### src/rtl/sync_fifo_ext.sv
// Single-clock FIFO with occupancy count, programmable almost-full/almost-empty,
// sticky overflow/underflow errors and selectable first-word-fall-through read.
module sync_fifo_ext #(
  parameter int WIDTH  = 32,
  parameter int ADDR   = 4,
  parameter int FWFT   = 0,
  parameter int AF_LVL = (1 << ADDR) - 2,
  parameter int AE_LVL = 2
) (
  input  logic             clk,
  input  logic             rst,
  input  logic             clr,
  input  logic             wr_en,
  input  logic [WIDTH-1:0] wdata,
  input  logic             rd_en,
  output logic [WIDTH-1:0] rdata,
  output logic             fifo_empty,
  output logic             fifo_full,
  output logic             almost_empty,
  output logic             almost_full,
  output logic [ADDR:0]    count,
  output logic             overflow,
  output logic             underflow
);

  localparam int            DEPTH  = 1 << ADDR;
  localparam logic [ADDR:0] ONE    = {{ADDR{1'b0}}, 1'b1};
  localparam logic [ADDR:0] AF_CNT = AF_LVL[ADDR:0];
  localparam logic [ADDR:0] AE_CNT = AE_LVL[ADDR:0];

  logic [WIDTH-1:0] mem_r [DEPTH];
  logic [ADDR:0]    wr_ptr_r, rd_ptr_r, count_r;
  logic             empty_r, full_r, ae_r, af_r, ovf_r, unf_r;

  logic             wr_acc_s, rd_acc_s;
  logic [ADDR:0]    wr_ptr_nxt_s, rd_ptr_nxt_s, count_nxt_s;
  logic             empty_nxt_s, full_nxt_s, ae_nxt_s, af_nxt_s, ovf_nxt_s, unf_nxt_s;

  // Accept decisions, next pointers/count and next-state flags
  always_comb begin
    wr_acc_s     = wr_en & ~full_r;
    rd_acc_s     = rd_en & ~empty_r;
    wr_ptr_nxt_s = wr_ptr_r;
    rd_ptr_nxt_s = rd_ptr_r;
    count_nxt_s  = count_r;
    if (wr_acc_s) begin
      wr_ptr_nxt_s = wr_ptr_r + ONE;
    end else begin
      wr_ptr_nxt_s = wr_ptr_r;
    end
    if (rd_acc_s) begin
      rd_ptr_nxt_s = rd_ptr_r + ONE;
    end else begin
      rd_ptr_nxt_s = rd_ptr_r;
    end
    case ({wr_acc_s, rd_acc_s})
      2'b10:   count_nxt_s = count_r + ONE;
      2'b01:   count_nxt_s = count_r - ONE;
      default: count_nxt_s = count_r;
    endcase
    // Extra wrap bit distinguishes full from empty when the low bits match
    empty_nxt_s = (wr_ptr_nxt_s == rd_ptr_nxt_s);
    full_nxt_s  = (wr_ptr_nxt_s[ADDR-1:0] == rd_ptr_nxt_s[ADDR-1:0]) &&
                  (wr_ptr_nxt_s[ADDR] != rd_ptr_nxt_s[ADDR]);
    ae_nxt_s    = (count_nxt_s <= AE_CNT);
    af_nxt_s    = (count_nxt_s >= AF_CNT);
    ovf_nxt_s   = ovf_r | (wr_en & full_r);
    unf_nxt_s   = unf_r | (rd_en & empty_r);
  end

  // Control state register; clr restores reset values and overrides everything
  always_ff @(posedge clk or negedge rst) begin
    if (!rst) begin
      wr_ptr_r <= '0;
      rd_ptr_r <= '0;
      count_r  <= '0;
      empty_r  <= 1'b1;
      full_r   <= 1'b0;
      ae_r     <= 1'b1;
      af_r     <= 1'b0;
      ovf_r    <= 1'b0;
      unf_r    <= 1'b0;
    end else if (clr) begin
      wr_ptr_r <= '0;
      rd_ptr_r <= '0;
      count_r  <= '0;
      empty_r  <= 1'b1;
      full_r   <= 1'b0;
      ae_r     <= 1'b1;
      af_r     <= 1'b0;
      ovf_r    <= 1'b0;
      unf_r    <= 1'b0;
    end else begin
      wr_ptr_r <= wr_ptr_nxt_s;
      rd_ptr_r <= rd_ptr_nxt_s;
      count_r  <= count_nxt_s;
      empty_r  <= empty_nxt_s;
      full_r   <= full_nxt_s;
      ae_r     <= ae_nxt_s;
      af_r     <= af_nxt_s;
      ovf_r    <= ovf_nxt_s;
      unf_r    <= unf_nxt_s;
    end
  end

  // Storage array, intentionally not reset
  always_ff @(posedge clk) begin
    if (wr_acc_s && !clr) begin
      mem_r[wr_ptr_r[ADDR-1:0]] <= wdata;
    end
  end

  generate
    if (FWFT != 0) begin : g_fwft
      assign rdata = mem_r[rd_ptr_r[ADDR-1:0]];
    end else begin : g_reg
      logic [WIDTH-1:0] rdata_r;
      // Registered read data, updated only on an accepted read
      always_ff @(posedge clk or negedge rst) begin
        if (!rst) begin
          rdata_r <= '0;
        end else if (clr) begin
          rdata_r <= '0;
        end else if (rd_acc_s) begin
          rdata_r <= mem_r[rd_ptr_r[ADDR-1:0]];
        end else begin
          rdata_r <= rdata_r;
        end
      end
      assign rdata = rdata_r;
    end
  endgenerate

  assign fifo_empty   = empty_r;
  assign fifo_full    = full_r;
  assign almost_empty = ae_r;
  assign almost_full  = af_r;
  assign count        = count_r;
  assign overflow     = ovf_r;
  assign underflow    = unf_r;

endmodule

### config.mk
export PLATFORM = asap7
export DESIGN_NAME = sync_fifo_ext
export DESIGN_NICKNAME = d
export VERILOG_FILES = /design/src/rtl/sync_fifo_ext.sv
export SDC_FILE = /design/constraint.sdc
export NUM_CORES = 1
export LEC_CHECK = 0
export ABC_AREA = 1
export BUFFER_PORTS_ARGS = -buffer_cell BUFx3_ASAP7_75t_R
export CORE_MARGIN = 1
export CORE_UTILIZATION = 60
export CORNER = BC
export CTS_CLUSTER_SIZE = 25
export DETAILED_ROUTE_END_ITERATION = 12
export GPL_ROUTABILITY_DRIVEN = 0
export PLACE_DENSITY = 0.85
export SLEW_MARGIN = 10
export SYNTH_ARGS = -nofsm -noshare
export SYNTH_HDL_FRONTEND = slang
export SYNTH_SLANG_ARGS = --single-unit
### constraint.sdc
# times in ps, capacitances in fF
create_clock -name clk -period 290 [get_ports clk]
set_clock_uncertainty 10 [all_clocks]
set_input_delay 43.5 -clock clk [delete_from_list [all_inputs] [get_ports clk]]
set_output_delay 43.5 -clock clk [all_outputs]
set_load 1 [all_outputs]
== Yosys cells after proc, flatten, opt, wreduce, memory -nomap -nowiden ==
Memories as Yosys holds them, arrays and structs flattened.
Cells that the tools add are included.
Word-level totals
  flip-flop bits (word level): 53
  input bits: 37
  output and inout port bits: 43
  memories kept: 1
  memory bits (writable): 512
Operators by class
  equality and inequality tests: 5
  multiplexer cells: 16
  reduce and logical (&&, ||, !) cells: 4
  bitwise operators: 8
  magnitude comparators: 2
  add/sub/neg operators: 4
Memory list
  mem_r: depth 16, bits a word 32, read ports 1, clocked after memory_dff 0, write ports 1, line 31  | logic [WIDTH-1:0] mem_r [DEPTH];
Operators by type and width (number)
  $mux W32: 2
  $mux W5: 5
  $add A5 B1 Y5 const B: 3
  $pmux W5 S2: 1
  $mux W1: 8
  $eq A5 B5 Y1: 1
  $ge A5 B4 Y1 const B: 1
  $le A5 B2 Y1 const B: 1
  $sub A5 B1 Y5 const B: 1
  $and A1 B1 Y1: 4
  $eq A4 B4 Y1: 1
  $eq A2 B1 Y1 const B: 1
  $eq A2 B2 Y1 const B: 1
  $logic_and A1 B1 Y1: 2
  $not A1 Y1: 2
  $or A1 B1 Y1: 2
  $reduce_bool A2 Y1: 1
  $logic_not A1 Y1: 1
  $ne A1 B1 Y1: 1

== Depth between registers and ports, before layout ==
Gate-level depths: netlist (run 1).
  depth in word-level cells: 6
  depth in mapped cells: 11
  mapped depth without buffers: 10

== Least setup slack after synthesis (run 1) ==
No wires, ideal clock.
  kind: reg-to-reg
  start point: reg full_r, in the netlist fifo_full
  end point: reg ae_r, in the netlist almost_empty
  path slack: 44.3 ps
  arrival time: 220.7 ps
  period minus slack after synthesis: 245.7 ps
  stages on the path, launching flop included: 12
  path buffers: 1
  library setup time: 15.0 ps
  data required time: 265.0 ps
  cell sequence: DFFASRHQNx1 > AND2x4 > BUFx12f > NOR2x2 > FAx1 > INVx1 > AO32x1 > INVx1 > AOI21x1 > NOR2x1 > INVx1 > AOI21x1
On the way
  cells in the longest elaborated chain, start to end: 6
  elaborated cells between the ends (all ways): 7
  classes of those cells: order compare (1); eq/ne (2); mux (2); bitwise (2)
Ends and longest elaborated chain
  from (decl): line 33  | logic empty_r, full_r, ae_r, af_r, ovf_r, unf_r;
  from (signal assigned): line 98  | full_r <= full_nxt_s;
  $not A1 Y1 (*): line 41  | wr_acc_s = wr_en & ~full_r;
  $and A1 B1 Y1 (*): line 41
  $eq A2 B1 Y1 / $eq A2 B2 Y1 (equally long branches): line 56  | case ({wr_acc_s, rd_acc_s})
  $pmux W5 S2 (*): line 56
  $le A5 B2 Y1 (*): line 65  | ae_nxt_s = (count_nxt_s <= AE_CNT);
  $mux W1 (*): line 83  | end else if (clr) begin
  to (signal assigned): line 99  | ae_r <= ae_nxt_s;
  to (decl): line 33
Every way passes the cells marked *; elsewhere a longest branch is shown, timed or not.
A chain may end at the register's enable or synchronous reset.

== Worst setup path after layout (run 1) ==
  start point: reg rd_ptr_r[0]
  end point: reg g_reg.rdata_r[29], in the netlist rdata[29]
On the way
  cells in the longest elaborated chain, start to end: 3
Ends and longest elaborated chain
  from (decl): line 32  | logic [ADDR:0] wr_ptr_r, rd_ptr_r, count_r;
  from (signal assigned): line 95  | rd_ptr_r <= rd_ptr_nxt_s;
  $mem_v2 Z16 W32
  $mux W32: line 124  | end else if (rd_acc_s) begin
  $mux W32: line 122  | end else if (clr) begin
  to (signal assigned): line 125  | rdata_r <= mem_r[rd_ptr_r[ADDR-1:0]];
  to (signal assigned): line 127  | rdata_r <= rdata_r;
  to (decl): line 117  | logic [WIDTH-1:0] rdata_r;
No other way between the ends. The select of a mux whose other input is x is not followed.

==> results of run 1 <==
==> registers in the layout (all words and copies together), names as in the netlist <==
signal and cells:
almost_empty 1, almost_full 1, count 5, fifo_empty 1, fifo_full 1, mem_r 512
overflow 1, rd_ptr_r 5, rdata 32, underflow 1, wr_ptr_r 5
==> cell families (layout without fill, tap and decap cells) <==
kind of cell	after synthesis	count (layout)
AOI/OAI and AO/OA	1198	1198
other	1	53
and+or+nand+nor	745	745
DFF	565	565
xor gates and xnor gates	16	16
buffers and inverters	389	444
adders and majority gates	1	1
==> worst max-delay path: cells and delay by family, from the launching register on <==
kind	cells	cell delay [ps]
compound gates	5	86
flops	1	68
buf+inv	2	49
simple gates	1	11
==> power breakdown <==
group          total [mW]  internal (mW)  switching, mW
sequential           3.63           3.39          0.240
clock                2.25           1.20           1.05
combinational        1.60          0.820          0.783
total                7.48           5.41           2.07
==> placed cells by master (no fill, tap or decap), types with 4 or more instances in the layout <==
cell           n
DFFHQNx1     512
OA21x2       222
INVx3          4
BUFx16f       26
BUFx2         97
XOR2x2        11
AND3x1        54
NAND2x2       14
NOR2x1       345
BUFx12         5
AND2x2        10
AO221x1       20
NAND3x1        4
AO21x1       840
NOR2x2         8
AO21x2         5
OAI21x1       84
BUFx3        115
DFFASRHQNx1   53
INVx1        135
INVx2          4
NAND2x1      302
BUFx6f        42
TIEHIx1       53
AOI21x1       26
==> area by class of cell <==
type	count	area [sq um]	area share (%)
tie	53	2.318	0.5766
clock inverter	7	1.064	0.2647
multi-input combinational	1960	182.4	45.38
inverter	141	6.313	1.570
timing repair buffer	250	22.96	5.712
tap	184	5.365	1.335
clock buffer	46	12.19	3.032
sequential	565	169.4	42.13
==> path summary, 6_finish.rpt <==
path / start / end / slack, ps / cells after the start
min in group asynchronous: rst / rd_ptr_r[0] / 8 / 5
max in group asynchronous: rst / fifo_empty / 171 / 5
min reg2reg: rdata[16] / rdata[16] / 29 / 1
max: rd_ptr_r[0] / rdata[29] / 10 / 8
max reg2reg: rd_ptr_r[0] / rdata[29] / 10 / 8
min: wdata[22] / mem_r[5][22] / 2 / 5
==> cells in the mapped netlist, types with 2 or more instances <==
library cell	count
AO21x1	840
DFFHQNx1	512
NOR2x1	345
NAND2x1	302
OA21x2	222
BUFx2	167
INVx1	136
OAI21x1	84
AND3x1	54
BUFx3	54
DFFASRHQNx1	53
AOI21x1	26
AO221x1	20
BUFx6f	17
NAND2x2	14
XOR2x2	11
AND2x2	10
BUFx4f	9
NOR2x2	8
AO21x2	5
INVx2	5
NAND3x1	4
AND2x4	3
XOR2x1	3
AND4x1	2
NOR3x1	2
XNOR2x2	2
==> routing by layer <==
layer / GRT usage [%] / routed length [um]
M7: 0 / 0
M6: 0 / 3
M5: 1.907 / 169
M4: 2.224 / 1222
M3: 29.00 / 4244
M2: 32.72 / 2805
==> per-stage QoR <==
stage | utilization [%] | hold WS [ps] | setup WS [ps]
final | 64.59 | 1.776 | 9.534
after global routing | 64.59 | 0.5677 | 9.299
after CTS | 64.59 | 0.6572 | 28.96
after detailed placement | 61.38 | 28.54 | 27.43
after global placement | 61.38 | 28.38 | 27.79
after floorplan | - | 7.708 | 44.29
==> impl_summary.md, run 1 <==
Clocking
The number of clock sinks seen by CTS is 565. Once the clock tree was built, the setup fixing pass inserted 0 buffers. TritonCTS built the clock tree. The level count of the clock H-tree is 1. The tree is rooted in a BUFx8. The longest clock path from root to sink contains 3 buffers. The number of buffers added by the clock tree synthesis step is 29. After clock tree synthesis, the clock-pin slew on the worst setup and hold paths is 19 ps. The number of gates resized after CTS was 0. The clock latency on the worst-skew pair is 77 ps. After clock tree synthesis, the flow added hold-fix buffers numbering 93.

STA
The number of endpoints with negative hold slack in the final report is 0. The post-route minimum period is 280.5 ps. The max-slew violation count came to 0. The number of failing setup endpoints in the final timing report is 0.

Measured against its own limit, the worst slew margin works out to 52.95%. Setup repair after global routing left no endpoint under its margin. The fraction of the cycle the final worst path needs is 96.71%. The final-layout setup total negative slack is 0 ps. The achievable frequency is 3.566 GHz. For the pin with the worst max-slew slack, the measured transition is 150.6 ps.

Finish
The finished cells cover 402.0 sq um. The final cell count without fillers is 3206. Of the cells placed in the final design, the portion with a size suffix greater than 1 is 19.32%. The signed area change from the synthesized netlist to the final layout is 6.136%.

The number of antenna diodes in the final layout is 0. The filler cells instantiated in the layout total 2896. In the final design database the tool counted 3038 nets.

Pwr
IR analysis of the VDD net gives a maximum drop of 10.82 mV. For this design the static power due to leakage is 263.2 nW. In this run the power density over the cells is 18620 nW/um^2. The total power is 7.485 mW.

Setup path
The signal on the critical path passes through INVx5 > BUFx6f > AO21x1 > AO21x1 > AO21x1 > NAND2x1 > OAI21x1 > OAI21x1. For this run, the slowest stage of the critical path takes 68 ps. The type of origin of the critical path is a flip-flop.

STA classifies the critical path endpoint as a flip-flop. The highest net fanout along the worst path is 70. The setup path with the least slack is of type flip-flop to flip-flop. The most numerous cell type found on the critical path is AO21x1. The slowest cell on the critical path is DFFASRHQNx1.

The critical path data arrival time is 328 ps. The required time of the worst setup path is 338 ps.

Worst hold path
In this run the worst hold path is classified as primary input to flip-flop.

Logic synthesis
The biggest area contributor in the post-synthesis netlist is DFFHQNx1. Of the total synthesized cell area, the portion taken by AND, OR, NAND and NOR gates is 17.71%. Averaged over all synthesized cells, the footprint is 0.1299 sq um. In this run, synthesis produced a sequential element count of 565.

The adder-cell share of the synthesized area is 0.05389%. For this run, the register share of the synthesized area comes to 44.72%. The dominant combinational cell family by area after synthesis is compound AO/OA/AOI/OAI gates. After Yosys synthesis, XOR and XNOR cells account for 0.6890% of the synthesized area. The leading register cell type out of synthesis is DFFHQNx1. Summing every instance area after synthesis gives 378.8 sq um. In the post-synthesis netlist, the biggest area contributors are DFFHQNx1, AO21x1, NOR2x1. The total number of yosys warnings is 1. The synthesized instance count is 2915.

The synthesized netlist devotes 29.70% of its cell area to compound gates. The fraction of synthesized cell area taken by the top area cell type is 39.41%. The distinct cell type count after synthesis is 32.

The share of synthesized flip-flops with an asynchronous set or reset is 9.381%.

Floorplan
The starting utilization of the core area is 60.86%. Row generation in the floorplan step produced 92 rows. The x dimension of the die is 27.13 um. The floorplan step defined a core boundary enclosing 622.4 sq um. Pin placement for this block handled 80 I/O pins.

In this run the vertical extent of the chip is 27.13 um. The total die area is 735.8 sq um.

Placed design
In this run the cell area measured after placement is 382.0 sq um. The quantity of I/O buffers inserted on ports is 79. The post-DP HPWL is 5068 um. After detailed placement, the design holds a cell count of 3060.

Drt
The total wirelength of the detailed-routed design is 8444 um. For this block, the via count after detailed routing is 26390. The first detailed-routing pass ran for 4 iterations. The average wire per standard cell is 2.634 um. The first routing iteration left 667 violations. The count of nets left with antenna violations once routing finished came out at 0. For this run, design rule violations remaining after detail routing come to 0. Using the TritonRoute via totals, the vias-per-cell ratio works out to 8.230.

GRT
Global routing consumed, over all layers together, 13.60% of the routing resources. The first global-routing pass estimated 13000 um of wire. Entering global routing, the biggest net connects 75 pins. The via count of the first global-routing pass came to 24020.

The leftover overflow at the end of global routing is 0.

Job
The number of violations of the max-capacitance limit is 0.

Status
The run finished with clean final reports.
No activity file was read; power rests on OpenSTA's default activity.
==> run 2, diff against run 1 <==
--- a/config.mk
+++ b/config.mk
@@ -13,7 +13,9 @@
 export CTS_CLUSTER_SIZE = 25
 export DETAILED_ROUTE_END_ITERATION = 12
 export GPL_ROUTABILITY_DRIVEN = 0
+export GPL_TIMING_DRIVEN = 0
 export PLACE_DENSITY = 0.85
+export SKIP_LAST_GASP = 1
 export SLEW_MARGIN = 10
 export SYNTH_ARGS = -nofsm -noshare
 export SYNTH_HDL_FRONTEND = slang
==> run 2 against run 1 <==
Net effect:
- largest power group unchanged
- sequential share of layout area decreased by 1.3 points
- wire length increased by 31%
- global-route usage increased by 4.0 points
- clock power increased by 4%
- the run now ends with negative hold slack unresolved
==> impl_summary.md, run 2 (same netlist as run 1, synthesis figures left out) <==
STA
The post-route minimum period is 273.6 ps (-6.842 ps). The final-layout setup total negative slack came to 0 ps (unchanged). Setup repair after global routing left no endpoint under its margin. The max-slew violation count is 0 (unchanged). The fraction of the cycle the final worst path needs is 94.35% (-2.4 points). The relative slew slack is 49.76% (-3.2 points). The number of endpoints with negative hold slack in the final report is 2 (+2). The final worst slack is 16.38 ps (+6.842 ps). The achievable frequency is 3.655 GHz (+2.5%). The worst hold slack after final layout came to -0.6980 ps (-2.474 ps). The number of failing setup endpoints in the final timing report is 0 (unchanged). The transition time at the pin with the least slew margin is 160.8 ps (+10.19 ps).

Clocking
The clock latency on the worst-skew pair was 81 ps (+4 ps). The level count of the clock H-tree is 1 (unchanged). The buffer type at the clock tree root is BUFx8. The post-CTS setup-driven buffer insertion count is 0 (unchanged). The number of clock sinks seen by CTS came to 565 (unchanged). The clock slew at the register clock pins of the worst setup and hold paths was 25 ps (+6 ps). The maximum count of clock buffers along a single path is 3 (unchanged).

The total of cells resized after clock tree synthesis is 0 (unchanged). The number of buffers added by the clock tree synthesis step is 29 (unchanged). The clock tree from TritonCTS is built. The hold buffer count at cts is 106 (+14%).

Placed design
The quantity of I/O buffers inserted on ports is 79 (unchanged). The area of placed instances was 393.3 sq um (+3.0%). The total placed cells including tap cells is 3230 (+5.6%).

The post-DP HPWL was 7993 um (+58%). The minimum setup slack after placement is 28.20 ps (+0.7616 ps).

Status
The run finished, with violations left. The checks that failed: negative hold slack.

Finish
The commonest non-fill, non-tap cell in the layout is AO21x1. The final cell count without fillers is 3389 (+5.7%). The area growth from synthesis to layout is 9.442%. The number of nets in the layout came to 3221 (+6.0%). The number of fillers in the final layout is 3040 (+5.0%). The final instance area is 414.6 sq um (+3.1%). The ratio of cells with drive above 1 in the final layout was 23.90% (+4.6 points). The number of flip-flops under the largest register name is 512 (unchanged). The area of the multi-input gates came to 182.4 sq um (unchanged). The number of diodes is 0 (unchanged).

The combined flip-flop and latch cell area came to 169.4 sq um (unchanged). The top cell types in the final layout, fill and taps aside, are AO21x1, DFFHQNx1, NOR2x1.

Floorplan
The area of the placeable core is 622.4 sq um (unchanged). The starting utilization of the core area is 60.86% (unchanged). The number of top-level pins is 80 (unchanged). The total die area came to 735.8 sq um (unchanged). The x dimension of the die is 27.13 um (unchanged). The number of placement rows is 92 (unchanged). The chip height is 27.13 um (unchanged).

Drt
The total via count in the routed design is 28890 (+9.5%). The DRC marker count from the first detailed-route iteration is 800 (+20%). The number of DRC violations after detailed routing is 0 (unchanged). The first-pass iteration count of the detailed router came to 6 (+2).

The remaining antenna violation count was 0 (unchanged). The total wirelength of the detailed-routed design was 11060 um (+31%). The average wire per standard cell is 3.264 um (+24%). The average via count per standard cell is 8.525 (+3.6%).

GRT
The total track usage is 17.62% (+4.0 points). The via count of the first global-routing pass is 25580 (+6.5%). The wire length of the first global-routing pass is 15700 um (+21%).

The largest net degree at the start of global routing came to 43 (-43%). The leftover overflow at the end of global routing came to 0 (unchanged).

Worst hold path
The worst hold-check path type is primary input to flip-flop.

Pwr
The total power per unit cell area came to 18560 nW/um^2 (-0.33%). The leakage power is 275.1 nW (+4.5%). The peak ir drop on the vdd network is 6.644 mV (-39%).

Setup path
The worst path buffer plus inverter count was 3 (+1). The required time of the worst setup path came to 342 ps (+5 ps). The critical path data arrival time was 326 ps (-2 ps). The worst setup path is captured at a flip-flop. The type of origin of the critical path is a flip-flop. The slowest cell on the critical path is DFFASRHQNx1. The highest net fanout along the worst path was 7 (-90%). The critical path goes through NAND2x2 > NOR2x2 > FAx1 > INVx1 > AO32x1 > INVx1 > AOI21x1 > NOR2x1 > INVx1 > AOI21x1. Among the stages of the critical path, the cell type that occurs most often is INVx1. The kind of cell adding the most delay to the critical path is simple AND/OR/NAND/NOR gates. The stage delay of the slowest cell on the critical path is 58 ps (-10 ps). The worst setup path is of the flip-flop to flip-flop kind.

Job
The number of violations of the max-capacitance limit is 0 (unchanged).
[run 2: changes by cell type in the layout (fill, tap and decap cells not counted), moves of 2 or more]
| cell | change |
|---|---|
| BUFx2 | +181 |
| BUFx6f | -25 |
| INVx3 | -2 |
| BUFx3 | +18 |
| BUFx4 | -2 |
| BUFx24 | +2 |
| BUFx12 | -2 |
| BUFx4f | +11 |
[run 2: cell type report]
| type | count | area share (%) |
|---|---|---|
| multi-input cells | 1960 | 44.01 |
| flip-flops and latches | 565 | 40.86 |
| plain buffers | 248 | 4.991 |
| repair buffers | 185 | 3.531 |
| clock buffers | 47 | 3.063 |
| inverters | 141 | 1.505 |
| well taps | 184 | 1.294 |
| tie cells | 53 | 0.5592 |
| clock inverters | 6 | 0.1899 |
[run 2: final timing paths]
check,startpoint,end,slack [ps],cells past startpoint
worst max-delay path,fifo_empty,almost_empty,16,10
worst min register to register,rdata[7],rdata[7],28,1
worst max register to register,fifo_empty,almost_empty,16,10
worst min-delay path,wdata[0],mem_r[7][0],-0.7,4
max in group asynchronous,rst,almost_empty,191,5
min in group asynchronous,rst,rdata[0],9,5
[run 2: where the power goes]
part / internal (mW) / switching [mW] / total, mW / leakage, nW
Combinational: 0.858 / 0.881 / 1.74 / 187
Clock: 1.25 / 1.07 / 2.33 / 13.1
Sequential: 3.39 / 0.243 / 3.63 / 74.6
Total: 5.50 / 2.20 / 7.69 / 275
[run 2: stage by stage]
step                util, %  power, mW
finish                66.61      7.693
global route          66.61      7.798
CTS                   66.61      7.638
detailed placement    63.20      5.386
global placement      63.20      5.355
floorplan                 -      5.070
[run 2: metal layers]
layer | wire (um) | vias up | global-route usage [%]
M7 | 2 | - | 0.03040
M5 | 393 | 25 | 3.847
M3 | 5170 | 3092 | 35.55
M2 | 3149 | 15230 | 38.92
M1 | - | 10160 | -
M4 | 2301 | 388 | 7.863
M6 | 47 | 4 | 0.008449
[run 2: worst min-delay path, stage by stage]
cell	delay [ps]
BUFx2	11
BUFx3	13
BUFx2	18
AO21x1	18
==> run 3, diff against run 2 <==
--- a/config.mk
+++ b/config.mk
@@ -14,6 +14,7 @@
 export DETAILED_ROUTE_END_ITERATION = 12
 export GPL_ROUTABILITY_DRIVEN = 0
 export GPL_TIMING_DRIVEN = 0
+export HOLD_SLACK_MARGIN = 3.0
 export PLACE_DENSITY = 0.85
 export SKIP_LAST_GASP = 1
 export SLEW_MARGIN = 10
==> run 3 against run 2 <==
Net effect:
- the flow now finishes without violations
- sequential share of layout area is 0.24 points lower
- via count is 0.53% higher
- sequential power about the same
- flip-flop and latch count stayed put
- worst setup slack got worse by 0.80 ps
- die area did not move
- final area grew 0.60%
- power rose by 0.15%
- register-to-register slack is essentially flat
- critical endpoint is now rdata[18]
- largest cell class unchanged
- largest power group unchanged
- highest routed layer is now M6
==> impl_summary.md, run 3 (same netlist as run 1, synthesis figures left out) <==
Clocking
The clock tree from TritonCTS is built. The clock slew at the register clock pins of the worst setup and hold paths is 22 ps (-3 ps). The number of buffers added by the clock tree synthesis step is 29 (unchanged). The maximum count of clock buffers along a single path is 3 (unchanged). Clock tree synthesis selected as its root buffer the cell BUFx8. The level count of the clock H-tree was 1 (unchanged). The number of clock sinks seen by CTS is 565 (unchanged).

The clock latency on the worst-skew pair is 82 ps (about the same). The post-CTS setup-driven buffer insertion count was 0 (unchanged).

Drt
The total wirelength of the detailed-routed design is 11110 um (+0.41%). The first-pass iteration count of the detailed router is 4 (-2). The DRC marker count from the first detailed-route iteration came to 771 (-3.6%). The average via count per standard cell was 8.485 (-0.47%). The average wire per standard cell came to 3.245 um (-0.59%). The total via count in the routed design is 29040 (+0.53%).

The remaining antenna violation count is 0 (unchanged). The number of DRC violations after detailed routing is 0 (unchanged).

Floorplan
The number of top-level pins is 80 (unchanged). The x dimension of the die is 27.13 um (unchanged). The total die area is 735.8 sq um (unchanged).

The area of the placeable core is 622.4 sq um (unchanged). The starting utilization of the core area is 60.86% (unchanged). The chip height is 27.13 um (unchanged). The number of placement rows is 92 (unchanged).

Finish
The commonest non-fill, non-tap cell in the layout is AO21x1. The ratio of cells with drive above 1 in the final layout came to 24.70% (+0.80 points). The number of diodes was 0 (unchanged). The area of the multi-input gates is 182.4 sq um (unchanged).

The number of nets in the layout was 3255 (+1.1%). The number of fillers in the final layout is 3021 (-0.63%). The combined flip-flop and latch cell area came to 169.4 sq um (unchanged). The signed area change from the synthesized netlist to the final layout is 10.10%. In the layout the commonest cells are AO21x1, DFFHQNx1, NOR2x1.

The number of flip-flops under the largest register name is 512 (unchanged).

Pwr
The power share of the clock group was 30.2% (about the same). The switching part of the total came to 28.57% (about the same). The share of total power in combinational logic is 22.7% (about the same). The internal power summed over all cells is 5.503 mW (+0.12%). The total net switching power is 2.201 mW (+0.22%). The leakage power is 277.4 nW (+0.83%).

The peak ir drop on the vdd network is 6.644 mV (about the same). The total power per unit cell area came to 18470 nW/um^2 (-0.44%). The share of total power in sequential cells is 47.1% (about the same).

GRT
The M2 global-route usage was 38.90% (about the same). The wire length of the first global-routing pass is 15780 um (+0.53%). The global routing M3 resource utilization is 35.95% (+0.40 points).

The leftover overflow at the end of global routing is 0 (unchanged). The via count of the first global-routing pass is 25810 (+0.90%). The largest net degree at the start of global routing is 53 (+23%). The busiest layer in global routing is M2. The global routing usage on M4 is 8.005% (+0.14 points). The total track usage is 17.70% (+0.083 points).

Placed design
The post-DP HPWL is 7993 um (unchanged). The minimum setup slack after placement is 28.20 ps (unchanged). The quantity of I/O buffers inserted on ports is 79 (unchanged).

Setup path
STA classifies the critical path endpoint as a flip-flop. The stage delay of the slowest cell on the critical path is 57 ps (about the same). The category of the most critical setup path is flip-flop to flip-flop. The start point of the critical path is rd_ptr_r[0]. Among all stages on the critical path, the largest delay is contributed by DFFASRHQNx1. The type of origin of the critical path is a flip-flop. The launching point of the worst reg2reg path is rd_ptr_r[0]. By instance count, the cell type seen most on the critical path is BUFx3. The critical path data arrival time came to 324 ps (-2 ps). The critical path goes through INVx2 > BUFx3 > BUFx3 > BUFx3 > NAND2x1 > AO221x1 > AOI21x1 > OAI21x1.

The worst path buffer plus inverter count was 4 (+1). The required time of the worst setup path is 340 ps (-3 ps). The highest net fanout along the worst path came to 10 (+3). The cell family contributing the most delay on the critical path is buffers and inverters.

STA
The post-route minimum period is 274.4 ps (+0.7966 ps). The achievable frequency was 3.644 GHz (-0.29%). The number of failing setup endpoints in the final timing report is 0 (unchanged).

The fraction of the cycle the final worst path needs came to 94.63% (+0.27 points). The transition time at the pin with the least slew margin is 205.7 ps (+44.91 ps). The number of endpoints with negative hold slack in the final report is 0 (-2). The final worst slack is 15.58 ps (-0.7966 ps). The relative slew slack is 35.73% (-14 points). The max-slew violation count was 0 (unchanged).

Setup repair after global routing left no endpoint under its margin. The final-layout setup total negative slack came to 0 ps (unchanged).

Worst hold path
The worst hold path begins at wr_en. The min-delay analysis places its worst path in the category primary input to flip-flop.

Job
The number of violations of the max-capacitance limit was 0 (unchanged).

Status
The run finished with clean final reports.
==> run 3: cell types whose count changed in the layout (fill, tap and decap cells not counted), sizes merged <==
cell,change
BUF,+34
==> run 3: power groups by stage <==
stage               Sequential (mW)  Combinational, mW  Clock [mW]
CTS                            3.63               1.72        2.30
detailed placement             3.73               1.66           0
global placement               3.72               1.64           0
global route                   3.64               1.79        2.37
finish                         3.63               1.75        2.33
floorplan                      3.69               1.38           0
==> run 3: metrics by stage <==
| stage | total power, mW | utilization (%) | cells | cell area [sq um] | hold WS, ps |
|---|---|---|---|---|---|
| 5_1_grt | 7.808 | 67.00 | 3423 | 417.0 | 5.525 |
| 3_3_place_gp | 5.355 | 63.20 | 3230 | 393.3 | 28.01 |
| 4_1_cts | 7.646 | 67.00 | 3423 | 417.0 | 4.243 |
| 2_1_floorplan | 5.070 | - | 2967 | 381.1 | 7.708 |
| 3_5_place_dp | 5.386 | 63.20 | 3230 | 393.3 | 28.27 |
| 6_report | 7.704 | 67.00 | 3423 | 417.0 | 2.805 |
==> run 3: layout make-up <==
type                    instances  share of cell area, %
multi-input cells            1960                  43.74
flip-flops and latches        565                  40.62
plain buffers                 248                  4.961
repair buffers                219                  4.104
clock buffers                  47                  3.045
inverters                     141                  1.496
well taps                     184                  1.287
tie cells                      53                 0.5559
clock inverters                 6                 0.1888
==> run 3: final timing paths <==
check,end,slack (ps),depth (start not counted)
setup / recovery,rdata[18],16,8
hold / removal,overflow,3,5
setup reg to reg,rdata[18],16,8
hold reg to reg,rdata[7],28,1
max in group asynchronous,almost_empty,152,7
min in group asynchronous,fifo_empty,8,7
==> run 3: per-layer routing <==
layer,vias to the layer above,wire [um],part of all wire [%]
M1,10220,-,-
M2,15350,3158,28
M3,3074,5238,47
M4,373,2304,21
M5,22,376,3.4
M6,0,31,0.28
M7,-,0,0
==> run 3: worst register-to-register path: stages, from the launching register on <==
cell,delay (ps)
DFFASRHQNx1,57
INVx2,24
BUFx3,30
BUFx3,26
BUFx3,33
NAND2x1,23
AO221x1,25
AOI21x1,11
OAI21x1,14
==> run 3: repair_timing <==
item / 4_1_cts / 5_1_grt
resized for setup: 0 / 0
hold endpoints to repair: 439 / 0
hold buffers: 140 / 0
